--- src/rtl/memshare_alloc_sequencer.sv ---
// memshare_alloc_sequencer
// Queues request patterns from a share group and breaks each one into
// conflict-free allocation sequences. Private columns are always granted.
// Shared columns are granted one per bank per sequence, lowest index first.
// A pattern that still has requestors left after MAX_ALLOC_SEQ_NUM sequences
// is truncated, and drc_err pulses for one cycle.
module memshare_alloc_sequencer #(
    parameter int                          SHARE_GROUP_SIZE     = 5,
    parameter logic [SHARE_GROUP_SIZE-1:0] SHARE_COL_CONFIG     = 5'b10101,
    parameter int                          RQST_ADDR_BITWIDTH   = 2,
    parameter int                          MAX_ALLOC_SEQ_NUM    = 2,
    parameter int                          ARR_RQST_TRACK_DEPTH = 4
) (
    input  logic                                             sys_clk,
    input  logic                                             rst,
    input  logic                                             rqst_valid,
    output logic                                             rqst_ready,
    input  logic [SHARE_GROUP_SIZE-1:0]                      rqst_mask,
    input  logic [SHARE_GROUP_SIZE*RQST_ADDR_BITWIDTH-1:0]   rqst_addr,
    output logic                                             grant_valid,
    input  logic                                             grant_ready,
    output logic [SHARE_GROUP_SIZE-1:0]                      grant_mask,
    output logic [((MAX_ALLOC_SEQ_NUM > 1) ? $clog2(MAX_ALLOC_SEQ_NUM) : 1)-1:0] grant_seq_idx,
    output logic                                             grant_last,
    output logic                                             drc_err,
    output logic [$clog2(ARR_RQST_TRACK_DEPTH):0]            fifo_level
);

    localparam int G     = SHARE_GROUP_SIZE;
    localparam int A     = RQST_ADDR_BITWIDTH;
    localparam int S     = MAX_ALLOC_SEQ_NUM;
    localparam int D     = ARR_RQST_TRACK_DEPTH;
    localparam int AW    = G * A;
    localparam int SEQ_W = (S > 1) ? $clog2(S) : 1;
    localparam int PTR_W = $clog2(D);
    localparam int LVL_W = PTR_W + 1;

    typedef enum logic [0:0] {
        IDLE  = 1'b0,
        ISSUE = 1'b1
    } state_t;

    // Pattern storage. Entries live in the array until they move into the
    // head register, which pending is always loaded from.
    logic [G-1:0]     mem_mask [D];
    logic [AW-1:0]    mem_addr [D];

    logic [PTR_W-1:0] wr_ptr_reg;
    logic [PTR_W-1:0] rd_ptr_reg;
    logic [LVL_W-1:0] mem_count_reg;
    logic             head_valid_reg;
    logic [G-1:0]     head_mask_reg;
    logic [AW-1:0]    head_addr_reg;

    logic             run_reg;
    state_t           state_reg;
    state_t           state_next;
    logic [G-1:0]     pend_mask_reg;
    logic [AW-1:0]    pend_addr_reg;
    logic [SEQ_W-1:0] seq_reg;
    logic             drc_err_reg;

    logic             push_en;
    logic             head_load;
    logic             pop_head;
    logic             advance;
    logic             drc_set;
    logic [G-1:0]     sel_mask;
    logic [G-1:0]     residual;
    logic             last_int;

    // Level counts the array entries plus the head register. rqst_ready
    // stays low until the first edge after reset is released.
    assign fifo_level = mem_count_reg + LVL_W'(head_valid_reg);
    assign rqst_ready = run_reg && (fifo_level < LVL_W'(D));

    // An all-zero pattern is handshaken but never stored.
    assign push_en    = rqst_valid && rqst_ready && (rqst_mask != '0);

    // The head is refilled whenever it is empty or being consumed.
    assign head_load  = (!head_valid_reg || pop_head) && (mem_count_reg != '0);

    // Selection: a shared requestor wins its bank only if no lower-index
    // pending shared requestor targets the same bank.
    for (genvar gi = 0; gi < G; gi++) begin : g_sel
        logic [A-1:0] my_bank;
        logic         lower_hit;

        assign my_bank = pend_addr_reg[gi*A +: A];

        // Look for a lower-index shared competitor on the same bank.
        always_comb begin
            lower_hit = 1'b0;
            for (int j = 0; j < gi; j++) begin
                if (SHARE_COL_CONFIG[j] && pend_mask_reg[j] &&
                    (pend_addr_reg[j*A +: A] == my_bank)) begin
                    lower_hit = 1'b1;
                end
            end
        end

        assign sel_mask[gi] = pend_mask_reg[gi] &
                              (~SHARE_COL_CONFIG[gi] | ~lower_hit);
    end

    assign residual = pend_mask_reg & ~sel_mask;
    assign last_int = (residual == '0) || (seq_reg == SEQ_W'(S - 1));
    assign drc_err  = drc_err_reg;

    // Array write port. The array has no reset because the pointers and
    // counters define which entries are valid.
    always_ff @(posedge sys_clk) begin
        if (push_en) begin
            mem_mask[wr_ptr_reg] <= rqst_mask;
            mem_addr[wr_ptr_reg] <= rqst_addr;
        end
    end

    // FIFO pointers, the head register, and the ready enable.
    always_ff @(posedge sys_clk or posedge rst) begin
        if (rst) begin
            run_reg        <= 1'b0;
            wr_ptr_reg     <= '0;
            rd_ptr_reg     <= '0;
            mem_count_reg  <= '0;
            head_valid_reg <= 1'b0;
            head_mask_reg  <= '0;
            head_addr_reg  <= '0;
        end else begin
            run_reg <= 1'b1;
            if (push_en) begin
                wr_ptr_reg <= wr_ptr_reg + PTR_W'(1);
            end
            if (head_load) begin
                head_mask_reg  <= mem_mask[rd_ptr_reg];
                head_addr_reg  <= mem_addr[rd_ptr_reg];
                head_valid_reg <= 1'b1;
                rd_ptr_reg     <= rd_ptr_reg + PTR_W'(1);
            end else if (pop_head) begin
                head_valid_reg <= 1'b0;
            end
            mem_count_reg <= mem_count_reg + LVL_W'(push_en) - LVL_W'(head_load);
        end
    end

    // Sequencer state register.
    always_ff @(posedge sys_clk or posedge rst) begin
        if (rst) begin
            state_reg <= IDLE;
        end else begin
            state_reg <= state_next;
        end
    end

    // Next-state logic, the pop/advance decisions, and the grant outputs.
    always_comb begin
        state_next    = state_reg;
        pop_head      = 1'b0;
        advance       = 1'b0;
        drc_set       = 1'b0;
        grant_valid   = 1'b0;
        grant_mask    = '0;
        grant_seq_idx = '0;
        grant_last    = 1'b0;
        case (state_reg)
            IDLE: begin
                if (head_valid_reg) begin
                    pop_head   = 1'b1;
                    state_next = ISSUE;
                end
            end
            ISSUE: begin
                grant_valid   = 1'b1;
                grant_mask    = sel_mask;
                grant_seq_idx = seq_reg;
                grant_last    = last_int;
                if (grant_ready) begin
                    if (!last_int) begin
                        advance = 1'b1;
                    end else begin
                        drc_set = (residual != '0);
                        if (head_valid_reg) begin
                            pop_head = 1'b1;
                        end else begin
                            state_next = IDLE;
                        end
                    end
                end
            end
            default: state_next = IDLE;
        endcase
    end

    // Pending pattern, sequence counter, and the DRC pulse.
    always_ff @(posedge sys_clk or posedge rst) begin
        if (rst) begin
            pend_mask_reg <= '0;
            pend_addr_reg <= '0;
            seq_reg       <= '0;
            drc_err_reg   <= 1'b0;
        end else begin
            drc_err_reg <= drc_set;
            if (pop_head) begin
                pend_mask_reg <= head_mask_reg;
                pend_addr_reg <= head_addr_reg;
                seq_reg       <= '0;
            end else if (advance) begin
                pend_mask_reg <= pend_mask_reg & ~sel_mask;
                seq_reg       <= seq_reg + SEQ_W'(1);
            end
        end
    end

endmodule

--- config.mk ---
export PLATFORM = ihp-sg13g2
export DESIGN_NAME = memshare_alloc_sequencer
export DESIGN_NICKNAME = d
export VERILOG_FILES = /design/src/rtl/memshare_alloc_sequencer.sv
export SDC_FILE = /design/constraint.sdc
export NUM_CORES = 1
export LEC_CHECK = 0
export ABC_CLOCK_PERIOD_IN_PS = 1600
export BUFFER_PORTS_ARGS = -buffer_cell sg13g2_buf_2
export CORE_ASPECT_RATIO = 0.5
export CORE_MARGIN = 24
export CORE_UTILIZATION = 35
export DETAILED_ROUTE_END_ITERATION = 10
export SLEW_MARGIN = 20
export SYNTH_ARGS = -nofsm -noshare
export SYNTH_HDL_FRONTEND = slang
export SYNTH_SLANG_ARGS = --single-unit
--- constraint.sdc ---
create_clock -name sys_clk -period 1.6 [get_ports sys_clk]
set_clock_uncertainty 0.1 [all_clocks]
set_input_delay 0.24 -clock sys_clk [delete_from_list [all_inputs] [get_ports sys_clk]]
set_output_delay 0.24 -clock sys_clk [all_outputs]
set_load 0.01 [all_outputs]
# Yosys cells after proc, flatten, opt, wreduce, memory -nomap -nowiden

Memory sizes are Yosys's and may differ from the RTL's. A register that Yosys moved wholly into a read port is not among the register bits.
Index checks and enable logic that the tools add are counted.

Multiplexer cells: 28
$lt $le $gt $ge: 1
Eq/ne operators: 3
Reductions and logical operators: 16
Add/subtract/negate cells: 6
Bitwise gates (word level): 7

Operators by type and width:

| kind                  | number |
|---|---|
| $mux W1               | 23 |
| $mux W5               | 3 |
| $reduce_bool A5 Y1    | 2 |
| $logic_and A1 B1 Y1   | 7 |
| $add A3 B1 Y3         | 2 |
| $eq A2 B2 Y1          | 3 |
| $and A5 B5 Y5         | 1 |
| $logic_not A5 Y1      | 1 |
| $not A5 Y5            | 1 |
| $add A2 B1 Y2 const B | 2 |
| $pmux W1 S2           | 2 |
| $reduce_bool A2 Y1    | 2 |
| $lt A3 B3 Y1 const B  | 1 |
| $not A1 Y1            | 3 |
| $reduce_bool A3 Y1    | 1 |
| $sub A3 B1 Y3         | 1 |
| $and A1 B1 Y1         | 2 |
| $logic_or A1 B1 Y1    | 2 |
| $add A1 B1 Y1 const B | 1 |
| $logic_not A1 Y1      | 1 |

Logic and storage cells: 73
Bits of input ports: 19
Output and inout bits: 13
Memories: 2
RAM bits: 60
Bits in registers: 27

Memory list:

| memory   | depth | bits a word | rd ports | clocked after Yosys merged registers in | write ports | RTL line | RTL |
|---|---|---|---|---|---|---|---|
| mem_addr | 4     | 10          | 1        | 1                                       | 1           | 46       | `logic [AW-1:0] mem_addr [D];` |
| mem_mask | 4     | 5           | 1        | 1                                       | 1           | 45       | `logic [G-1:0] mem_mask [D];` |

# Depth between registers and ports, before layout

Gate-level depths: netlist (run 1).

Word-level depth: 16
Mapped depth: 9
Gate-level depth less buffers: 6

# Least setup slack after synthesis (run 1)

Ideal clock, no wire load.

Path type: register to register
Start: register mem_count_reg[0]
End: memory mem_addr[0][0] (netlist name)
Clock period less this slack: 1.371 ns
Cell stages (with the launch flop): 10
Library setup time: 0.122 ns
Slack: 0.229 ns
Data arrival time: 1.149 ns
Buffers on the path: 3
Cells stage by stage: dfrbpq_1 > buf_8 > nand3_1 > xnor2_1 > and4_1 > buf_8 > inv_2 > nor3_2 > buf_8 > mux2_1

Cells in the longest elaborated chain, start to end: 7

Ends and longest elaborated chain:

| element                          | RTL line | RTL |
|---|---|---|
| from (decl)                      | 50       | `logic [LVL_W-1:0] mem_count_reg;` |
| from (signal assigned)           | 142      | `mem_count_reg <= mem_count_reg + LVL_W'(push_en) - LVL_W'(head_load);` |
| $add A3 B1 Y3                    | 74       | `assign fifo_level = mem_count_reg + LVL_W'(head_valid_reg);` |
| $lt A3 B3 Y1                     | 75       | `assign rqst_ready = run_reg && (fifo_level < LVL_W'(D));` |
| $logic_and A1 B1 Y1              | 75       |  |
| $logic_and A1 B1 Y1 (2 in a row) | 78       | `assign push_en = rqst_valid && rqst_ready && (rqst_mask != '0);` |
| $mux W1                          | 113      | `if (push_en) begin` |
| $mux W1 (implied by the code)    | 115      | `mem_addr[wr_ptr_reg] <= rqst_addr;` |
| to (decl)                        | 46       |  |

Every way passes these cells.

# Final worst setup path (run 1)

Start: register pend_addr_reg[1]
End: output grant_last

Cells in the longest elaborated chain, start to end: 11

Ends and longest elaborated chain:

| element                | RTL line | RTL |
|---|---|---|
| from (decl)            | 59       | `logic [AW-1:0] pend_addr_reg;` |
| from (signal assigned) | 205      | `pend_addr_reg <= head_addr_reg;` |
| $eq A2 B2 Y1           | 96       | `(pend_addr_reg[j*A +: A] == my_bank)) begin` |
| $logic_and A1 B1 Y1    | 95       | `if (SHARE_COL_CONFIG[j] && pend_mask_reg[j] &&` |
| $mux W1 (2 in a row)   | 95       |  |
| $not A1 Y1             | 103      | `(~SHARE_COL_CONFIG[gi] \| ~lower_hit);` |
| $and A1 B1 Y1          | 102      | `assign sel_mask[gi] = pend_mask_reg[gi] &` |
| $not A5 Y5 (*)         | 106      | `assign residual = pend_mask_reg & ~sel_mask;` |
| $and A5 B5 Y5 (*)      | 106      |  |
| $logic_not A5 Y1 (*)   | 107      | `assign last_int = (residual == '0) \|\| (seq_reg == SEQ_W'(S - 1));` |
| $logic_or A1 B1 Y1 (*) | 107      |  |
| $mux W1 (*)            | 165      | `case (state_reg)` |
| to (decl)              | 24       | `output logic grant_last,` |

Every way passes the cells marked *; elsewhere a longest branch is shown, timed or not.

==> impl_metrics.toml, run 1 <==
[place]
gp_congestion = 0.470
place_hpwl_um = 7640
placed_cell_area_um2 = 7190
placed_cells = 347
io_buffers = 27

[layout]
reg_top3 = "mem_addr: 24 flops, mem_mask: 20 flops"
syn2layout_area_growth_pct = 22.8
final_cells = 375
final_layout_size_suffix_gt1_share_pct = 18.7
n_antenna_cell = 0
final_core_util_pct = 45.9
largest_reg_flops = 24
largest-register = "mem_addr"
stdcell_area_um2 = 8030
nets = 394

[yosys]
ys_seq_area_share_pct = 58.5
synth.top_cell.area_share_pct = 58.5
synthTopCellsByCount = "dfrbpq_1 (78), mux2_1 (63), nand2_1 (14), mux4_1 (11), xnor2_1 (10)"
yosys_register_bits = 78
netlist_area_um2 = 6540
ys_warn_count = 1
synth_flop_cell = "dfrbpq_1"
synthTopCellsByArea = "dfrbpq_1 (58%), mux2_1 (17%), mux4_1 (6.4%)"
yosysMostFrequentCell = "dfrbpq_1"
synthCells = 261
yosysTopAreaCell = "dfrbpq_1"
synth_area_per_cell_um2 = 25.0
synth_cell_types = 31

[flow_run]
maxCapViolations = 0

[status]
status = "finished with violations"
violations = "fanout limit"

[global_route]
grt_use_total_pct = 3.98
grt_pass1_wl_um = 15700
antenna_found_initial = 0
busiest_layer = "Metal2"
gr-total-overflow = 0
gr-usage-metal4_pct = 0
grt_pass1_vias = 2317
metal3_usage_pct = 6.34
grtUsagemetal2_pct = 9.94
grt_max_degree = 17

[clocking]
clk-insertion-delay-late_ps = 290
hold_buffers = 0
cts-buffers-inserted = 17
clk_path_buf_depth = 2
path_clk_slew_ps = 30
cts_tree = "built"
root_buffer = "buf_8"
clock_sinks = 78
cts_max_level = 4

[route]
drc = 0
post_drt_wl_per_cell_um = 27.2
drtPass1Iterations = 4
via_count = 2191
ant_nets = 0
drt-total-wl_um = 10200
via_per_inst = 5.84
drt-initial-drc-count = 99

[power_and_ir_drop]
combPwrFrac_pct = 25.6
max-vdd-ir-drop_v = 0.0108
powerDensity_nw_per_um2 = 1080
switching_power_w = 0.00186
p_int_w = 0.00682
sequentialPowerShare_pct = 50.1
p_clk_share_pct = 24.3
p_sw_share_pct = 21.4
power_w = 0.00868
p_leak_nw = 657

[sta]
period_minus_slack_ps = 1510
finalHoldViolations = 0
max_freq_mhz = 661
finalCritPeriodShare_pct = 94.6
slew_headroom_pct = 87.5
fanout_violations = 1
final_max_slew_viol_count = 0
whs_ps = 64.3
setup_viol = 0
tightest_slew_ps = 314

[die]
die_area_um2 = 34900
pin_count = 32
nWellTaps = 0
core_region_area_um2 = 17500
fp.dieW_um = 241
chipHeight_um = 145
start_util_pct = 37.3
rows = 24

[setup_path]
critPathLaunchType = "register"
cp.required_ps = 1260
worstSetupPathType = "register to output pin"
worstPathArrival_ps = 1170
cp-end-kind = "output pin"
worstPathMaxFanout = 3

[hold_path]
hold_path.class = "input port to register"
[area by class of cell]
class,count,area [µm²]
fill,965,9480
sequential,78,3830
inverter,10,56.2
timing repair buffer,63,593
clock inverter,2,10.9
multi-input combinational,160,2460
tie,45,327
clock buffer,17,749
[critical path: stages, from the launching register on]
cell and delay [ps]:
dfrbpq_2 200, xnor2_1 130, nand4_1 170, and3_2 170
o21ai_1 90, inv_1 50, buf_2 80
[placed cells by master, fill, tap and decap left out, types with 2 or more instances in the layout]
master and count:
dfrbpq_1 72, buf_2 31, nor2_1 4, xnor2_1 10
nor4_1 2, buf_1 26, o21ai_1 8, mux4_1 11
dfrbpq_2 6, inv_1 11, a21o_1 2, a21oi_1 6
nand2b_1 4, nand2_1 14, nand4_1 5, nand3_1 5
buf_8 5, buf_4 2, and2_1 6, xor2_1 5
nor3_2 2, tiehi 45, mux2_1 63, nor3_1 5
a21oi_2 2, buf_16 16
[power by group through the flow]
stage	sequential, W	clock [W]	combinational [W]
after CTS	0.00434	0.00215	0.00219
after global routing	0.00444	0.00223	0.00243
after detailed placement	0.00436	0	0.00218
after floorplan	0.00422	0	0.00176
final	0.00435	0.00211	0.00222
after global placement	0.00433	0	0.00213
[through the flow]
stage	setup WS (ps)	setup TNS, ps
detailed placement	8.81	0
global route	-0.0714	-0.0714
floorplan	229	0
CTS	4.88	0
finish	86.8	0
global placement	23.7	0
[kinds of logic after synthesis]
group | after synthesis | synth area share, %
flip-flops | 78 | 58.5
multiplexers | 74 | 23.9
AND/OR/NAND/NOR | 52 | 7.41
buffers and inverters | 22 | 3.83
AO/OA/AOI/OAI | 19 | 2.94
XOR/XNOR | 15 | 3.33
other | 1 | 0.111
[worst paths after layout]
path                                  start               end  slack, ps  cells past startpoint
setup reg to reg           mem_count_reg[0]    mem_addr[0][4]        110                      7
hold / removal                 rqst_addr[0]    mem_addr[1][0]         60                      2
hold reg to reg            head_mask_reg[0]  pend_mask_reg[0]        190                      2
max in group asynchronous               rst  head_mask_reg[3]        850                      4
setup / recovery           pend_addr_reg[1]        grant_last         90                      6
min in group asynchronous               rst  head_mask_reg[4]        260                      3
[metal layers]
metal / vias to the layer above / share of wire (%) / wire, µm
Metal4: 0 / 1.2 / 119
Metal3: 28 / 44 / 4470
Metal2: 980 / 55 / 5600
Metal1: 1183 / - / -
Metal5: - / 0 / 0
[timing repair]
item / 4_1_cts / 5_1_grt
gates resized for setup: 0 / 8
setup buffers: 0 / 9
setup endpoints to repair: 0 / 26
Power figures use the tool's default switching activity.
==> run 2: changes to the inputs <==
--- a/config.mk
+++ b/config.mk
@@ -6,11 +6,11 @@
 export NUM_CORES = 1
 export LEC_CHECK = 0
 export ABC_CLOCK_PERIOD_IN_PS = 1600
-export BUFFER_PORTS_ARGS = -buffer_cell sg13g2_buf_2
 export CORE_ASPECT_RATIO = 0.5
 export CORE_MARGIN = 24
 export CORE_UTILIZATION = 35
 export DETAILED_ROUTE_END_ITERATION = 10
+export DONT_BUFFER_PORTS = 1
 export SLEW_MARGIN = 20
 export SYNTH_ARGS = -nofsm -noshare
 export SYNTH_HDL_FRONTEND = slang
==> impl_metrics.toml, run 2 (synthesis gave the netlist of run 1 again) <==
[status]
status = "finished with violations"
violations = "fanout limit"

[sta]
tns_ps = 0
final_max_slew_viol_count = 0
fanout_violations = 1
max_freq_mhz = 665
period_minus_slack_ps = 1500
setup_viol = 0
slew_headroom_pct = 87.8
finalCritPeriodShare_pct = 94.0
finalHoldViolations = 0
tightest_slew_ps = 306

[route]
post_drt_wl_per_cell_um = 28.2
drt-total-wl_um = 10100
via_count = 2090
drtPass1Iterations = 4
ant_nets = 0
drt-initial-drc-count = 74
via_per_inst = 5.85
drc = 0

[power_and_ir_drop]
p_clk_share_pct = 24.9
p_sw_share_pct = 21.3
p_int_w = 0.00667
power_w = 0.00849
switching_power_w = 0.00181
p_leak_nw = 662
powerDensity_nw_per_um2 = 1070
combPwrFrac_pct = 23.9
sequentialPowerShare_pct = 51.2
max-vdd-ir-drop_v = 0.0139

[layout]
final_cell_mix = "dfrbpq_1 (78), mux2_1 (63), tiehi (45)"
final_cells = 357
reg_top3 = "mem_addr: 24 flops, mem_mask: 20 flops"
nets = 376
final_layout_size_suffix_gt1_share_pct = 9.52
final_core_util_pct = 45.2
n_antenna_cell = 0
largest-register = "mem_addr"
nFillCells = 969
final_common_cell = "dfrbpq_1"
syn2layout_area_growth_pct = 21.0
stdcell_area_um2 = 7910
largest_reg_flops = 24

[die]
pin_count = 32
rows = 24
chipHeight_um = 145
start_util_pct = 37.3
core_region_area_um2 = 17500
fp.dieW_um = 241
nWellTaps = 0
die_area_um2 = 34900

[place]
placed_cell_area_um2 = 6890
gp_congestion = 0.468
placed_cells = 321
io_buffers = 0
place_hpwl_um = 7500

[flow_run]
maxCapViolations = 0

[global_route]
antenna_found_initial = 0
grt_max_degree = 17
grt_pass1_wl_um = 15900
grt_pass1_vias = 2290
grt_use_total_pct = 4.11
gr-total-overflow = 0

[clocking]
clock_sinks = 78
path_clk_slew_ps = 30
clk-insertion-delay-late_ps = 290
clk_path_buf_depth = 2
cts_tree = "built"
cts_max_level = 4
cts-buffers-inserted = 17
root_buffer = "buf_8"

[setup_path]
worstSetupPathType = "register to output pin"
critPathLaunchType = "register"
worstPathArrival_ps = 1160
cp-end-kind = "output pin"
cp.required_ps = 1260
worstPathMaxFanout = 4

[hold_path]
hold_path.class = "input port to register"
-- run 2: worst paths after layout --
| kind | start | to | slack, ps | depth (start not counted) |
|---|---|---|---|---|
| worst max-delay path | pend_addr_reg[0] | grant_last | 100 | 5 |
| worst min-delay path | grant_ready | state_reg | 30 | 2 |
| worst max register to register | mem_count_reg[0] | mem_addr[1][1] | 110 | 8 |
| worst min register to register | head_mask_reg[0] | pend_mask_reg[0] | 180 | 2 |
| max in group asynchronous | rst | mem_count_reg[2] | 860 | 3 |
| min in group asynchronous | rst | head_addr_reg[1] | 90 | 1 |
-- run 2: area by class of cell --
| type | instances | area [µm²] | area share [%] |
|---|---|---|---|
| Clock inverter | 2 | 10.9 | 0.138 |
| Sequential cell | 78 | 3820 | 48.3 |
| Clock buffer | 17 | 749 | 9.48 |
| Multi-Input combinational cell | 160 | 2460 | 31.1 |
| Inverter | 10 | 56.2 | 0.711 |
| Timing Repair Buffer | 45 | 483 | 6.11 |
| Tie cell | 45 | 327 | 4.13 |
-- run 2: worst max-delay path, stage by stage, from the launching register on --
cell and delay (ps):
dfrbpq_1 220, xnor2_1 120, nand4_1 200, and3_2 180
o21ai_1 80, inv_1 80
-- run 2: what timing repair did --
item | 4_1_cts | 5_1_grt
resized for setup | 1 | 2
hold buffers | 12 | 0
setup endpoints to repair | 9 | 26
setup buffers | 0 | 5
pin swaps | 0 | 4
endpoints found under the hold margin | 45 | 0
-- run 2: power groups by stage --
stage	registers [W]	logic (W)	clock network [W]
after CTS	0.00436	0.00205	0.00215
after floorplan	0.00422	0.00176	0
after detailed placement	0.00437	0.00202	0
final	0.00434	0.00203	0.00211
after global routing	0.00444	0.00224	0.00224
after global placement	0.00434	0.00197	0
-- run 2: metal layers --
| metal | GRT usage, % | up-vias | routed length [µm] |
|---|---|---|---|
| Metal5 | 0 | - | 0 |
| Metal4 | 0 | 0 | 129 |
| Metal3 | 6.88 | 26 | 4560 |
| Metal2 | 9.83 | 909 | 5360 |
| Metal1 | - | 1155 | - |
-- run 2: through the flow --
step / hold slack [ps] / worst slack [ps]
after global placement: 177 / 31.4
final: 29.4 / 95.7
after global routing: 6.73 / -6.37
after floorplan: 162 / 229
after detailed placement: 178 / 5.84
after CTS: 8.30 / 32.0
==> run 3: changes to the inputs <==
--- a/config.mk
+++ b/config.mk
@@ -9,8 +9,10 @@
 export CORE_ASPECT_RATIO = 0.5
 export CORE_MARGIN = 24
 export CORE_UTILIZATION = 35
+export CTS_BUF_LIST = sg13g2_buf_8
 export DETAILED_ROUTE_END_ITERATION = 10
 export DONT_BUFFER_PORTS = 1
+export MAX_ROUTING_LAYER = Metal4
 export SLEW_MARGIN = 20
 export SYNTH_ARGS = -nofsm -noshare
 export SYNTH_HDL_FRONTEND = slang
==> impl_metrics.toml, run 3 (synthesis gave the netlist of run 1 again) <==
[route]
wl_metal4_um = 87
drtPass1Iterations = 4
wl_metal2_um = 5330
drc = 0
drt-total-wl_um = 9820
via_count = 2051
ant_nets = 0
via_per_inst = 5.98
post_drt_wl_per_cell_um = 28.6
metal3_length_um = 4410
drt-initial-drc-count = 71

[die]
pin_count = 32
chipHeight_um = 145
rows = 24
fp.dieW_um = 241
core_region_area_um2 = 17500
start_util_pct = 37.3
nWellTaps = 0
die_area_um2 = 34900

[place]
io_buffers = 0
gp_congestion = 0.573
placed_cell_area_um2 = 6890
post-place-ws_ps = 5.84
place_hpwl_um = 7500

[flow_run]
maxCapViolations = 0

[layout]
reg_top3 = "mem_addr: 24 flops, mem_mask: 20 flops"
final_cell_mix = "dfrbpq_1 (78), mux2_1 (63), tiehi (45)"
stdcell_area_um2 = 7330
syn2layout_area_growth_pct = 12.1
n_antenna_cell = 0
largest-register = "mem_addr"
nFillCells = 1014
largest_reg_flops = 24
final_common_cell = "dfrbpq_1"
nets = 362
final_layout_size_suffix_gt1_share_pct = 9.62

[clocking]
root_buffer = "buf_8"
cts_max_level = 4
clock_sinks = 78
cts_tree = "built"
hold_buffers = 0
cts-buffers-inserted = 17
clk_path_buf_depth = 2
path_clk_slew_ps = 30
clk-insertion-delay-late_ps = 220

[setup_path]
critPathLaunchType = "register"
worstSetupPathType = "register to register"
cp-end-kind = "register"
r2r_cells = 7
worstPathMaxFanout = 7
cp.required_ps = 1610
worstPathArrival_ps = 1510

[power_and_ir_drop]
p_leak_nw = 682
power_w = 0.00759
powerDensity_nw_per_um2 = 1040
max-vdd-ir-drop_v = 0.0103

[hold_path]
whs_path_depth = 1
hold_path.class = "input port to register"

[sta]
max_freq_mhz = 664
layout_setup_ws_ps = 94.7
period_minus_slack_ps = 1510
finalHoldViolations = 0
fanout_violations = 1
slew_headroom_pct = 88.0
final_max_slew_viol_count = 0
tightest_slew_ps = 300
rsz0062_at_grt = "yes"
finalCritPeriodShare_pct = 94.1
setup_viol = 0

[status]
violations = "fanout limit"
status = "finished with violations"

[global_route]
gr-total-overflow = 0
grt_pass1_wl_um = 15700
antenna_found_initial = 0
grt_use_total_pct = 5.49
grt_max_degree = 17
grt_pass1_vias = 2244
==> run 3: cell count changes in the layout (fill, tap and decap cells not counted), sizes merged <==
cell / before / now
dlygate4sd3: 12 / 0
buf: 50 / 48
==> run 3: worst paths after layout <==
kind                                  startpoint                to  slack, ps
min in group asynchronous                    rst  head_addr_reg[1]        160
worst max-delay path            mem_count_reg[2]    mem_addr[0][5]         90
worst min-delay path                rqst_mask[1]    mem_mask[0][1]         40
worst max register to register  mem_count_reg[2]    mem_addr[0][5]         90
max in group asynchronous                    rst  mem_count_reg[0]        800
worst min register to register  head_mask_reg[0]  pend_mask_reg[0]        180
==> run 3: per-stage QoR <==
step	TNS (ps)	hold slack (ps)	cells	utilization [%]
5_1_grt	-288	18.3	343	41.9
3_3_place_gp	0	177	321	39.4
4_1_cts	0	29.7	340	41.7
6_report	0	43.3	343	41.9
3_5_place_dp	0	178	321	39.4
2_1_floorplan	0	162	305	-
==> run 3: layout make-up <==
type	count	area (µm²)	area share, %
Sequential cell	78	3820	52.2
Multi-Input combinational cell	160	2460	33.6
Clock buffer	17	401	5.47
Tie cell	45	327	4.46
Timing Repair Buffer	31	252	3.44
Inverter	10	56.2	0.768
Clock inverter	2	10.9	0.149
==> run 3: timing repair <==
item                       CTS  global route
setup endpoints to repair    4            29
pin swaps                    0             1
resized for setup            1             1
setup buffers                0             3
hold endpoints to repair     0             0
==> run 3: where the power goes <==
group | total, W | switching [W] | internal, W
combinational | 0.00199 | 0.000784 | 0.00121
sequential | 0.00434 | 0.000393 | 0.00394
clock | 0.00127 | 0.000491 | 0.000775
==> run 3: critical path: stages, from the launching register on <==
cell	delay, ps
dfrbpq_1	210
inv_1	90
xnor2_1	160
and4_2	280
inv_2	80
nor3_2	100
buf_2	180
mux2_1	190
==> run 3: layer usage <==
metal | global-route usage, % | vias up | share of wire (%)
Metal5 | - | - | 0
Metal4 | 0 | 0 | 0.89
Metal3 | 6.54 | 15 | 45
Metal2 | 9.66 | 913 | 54
Metal1 | - | 1123 | -
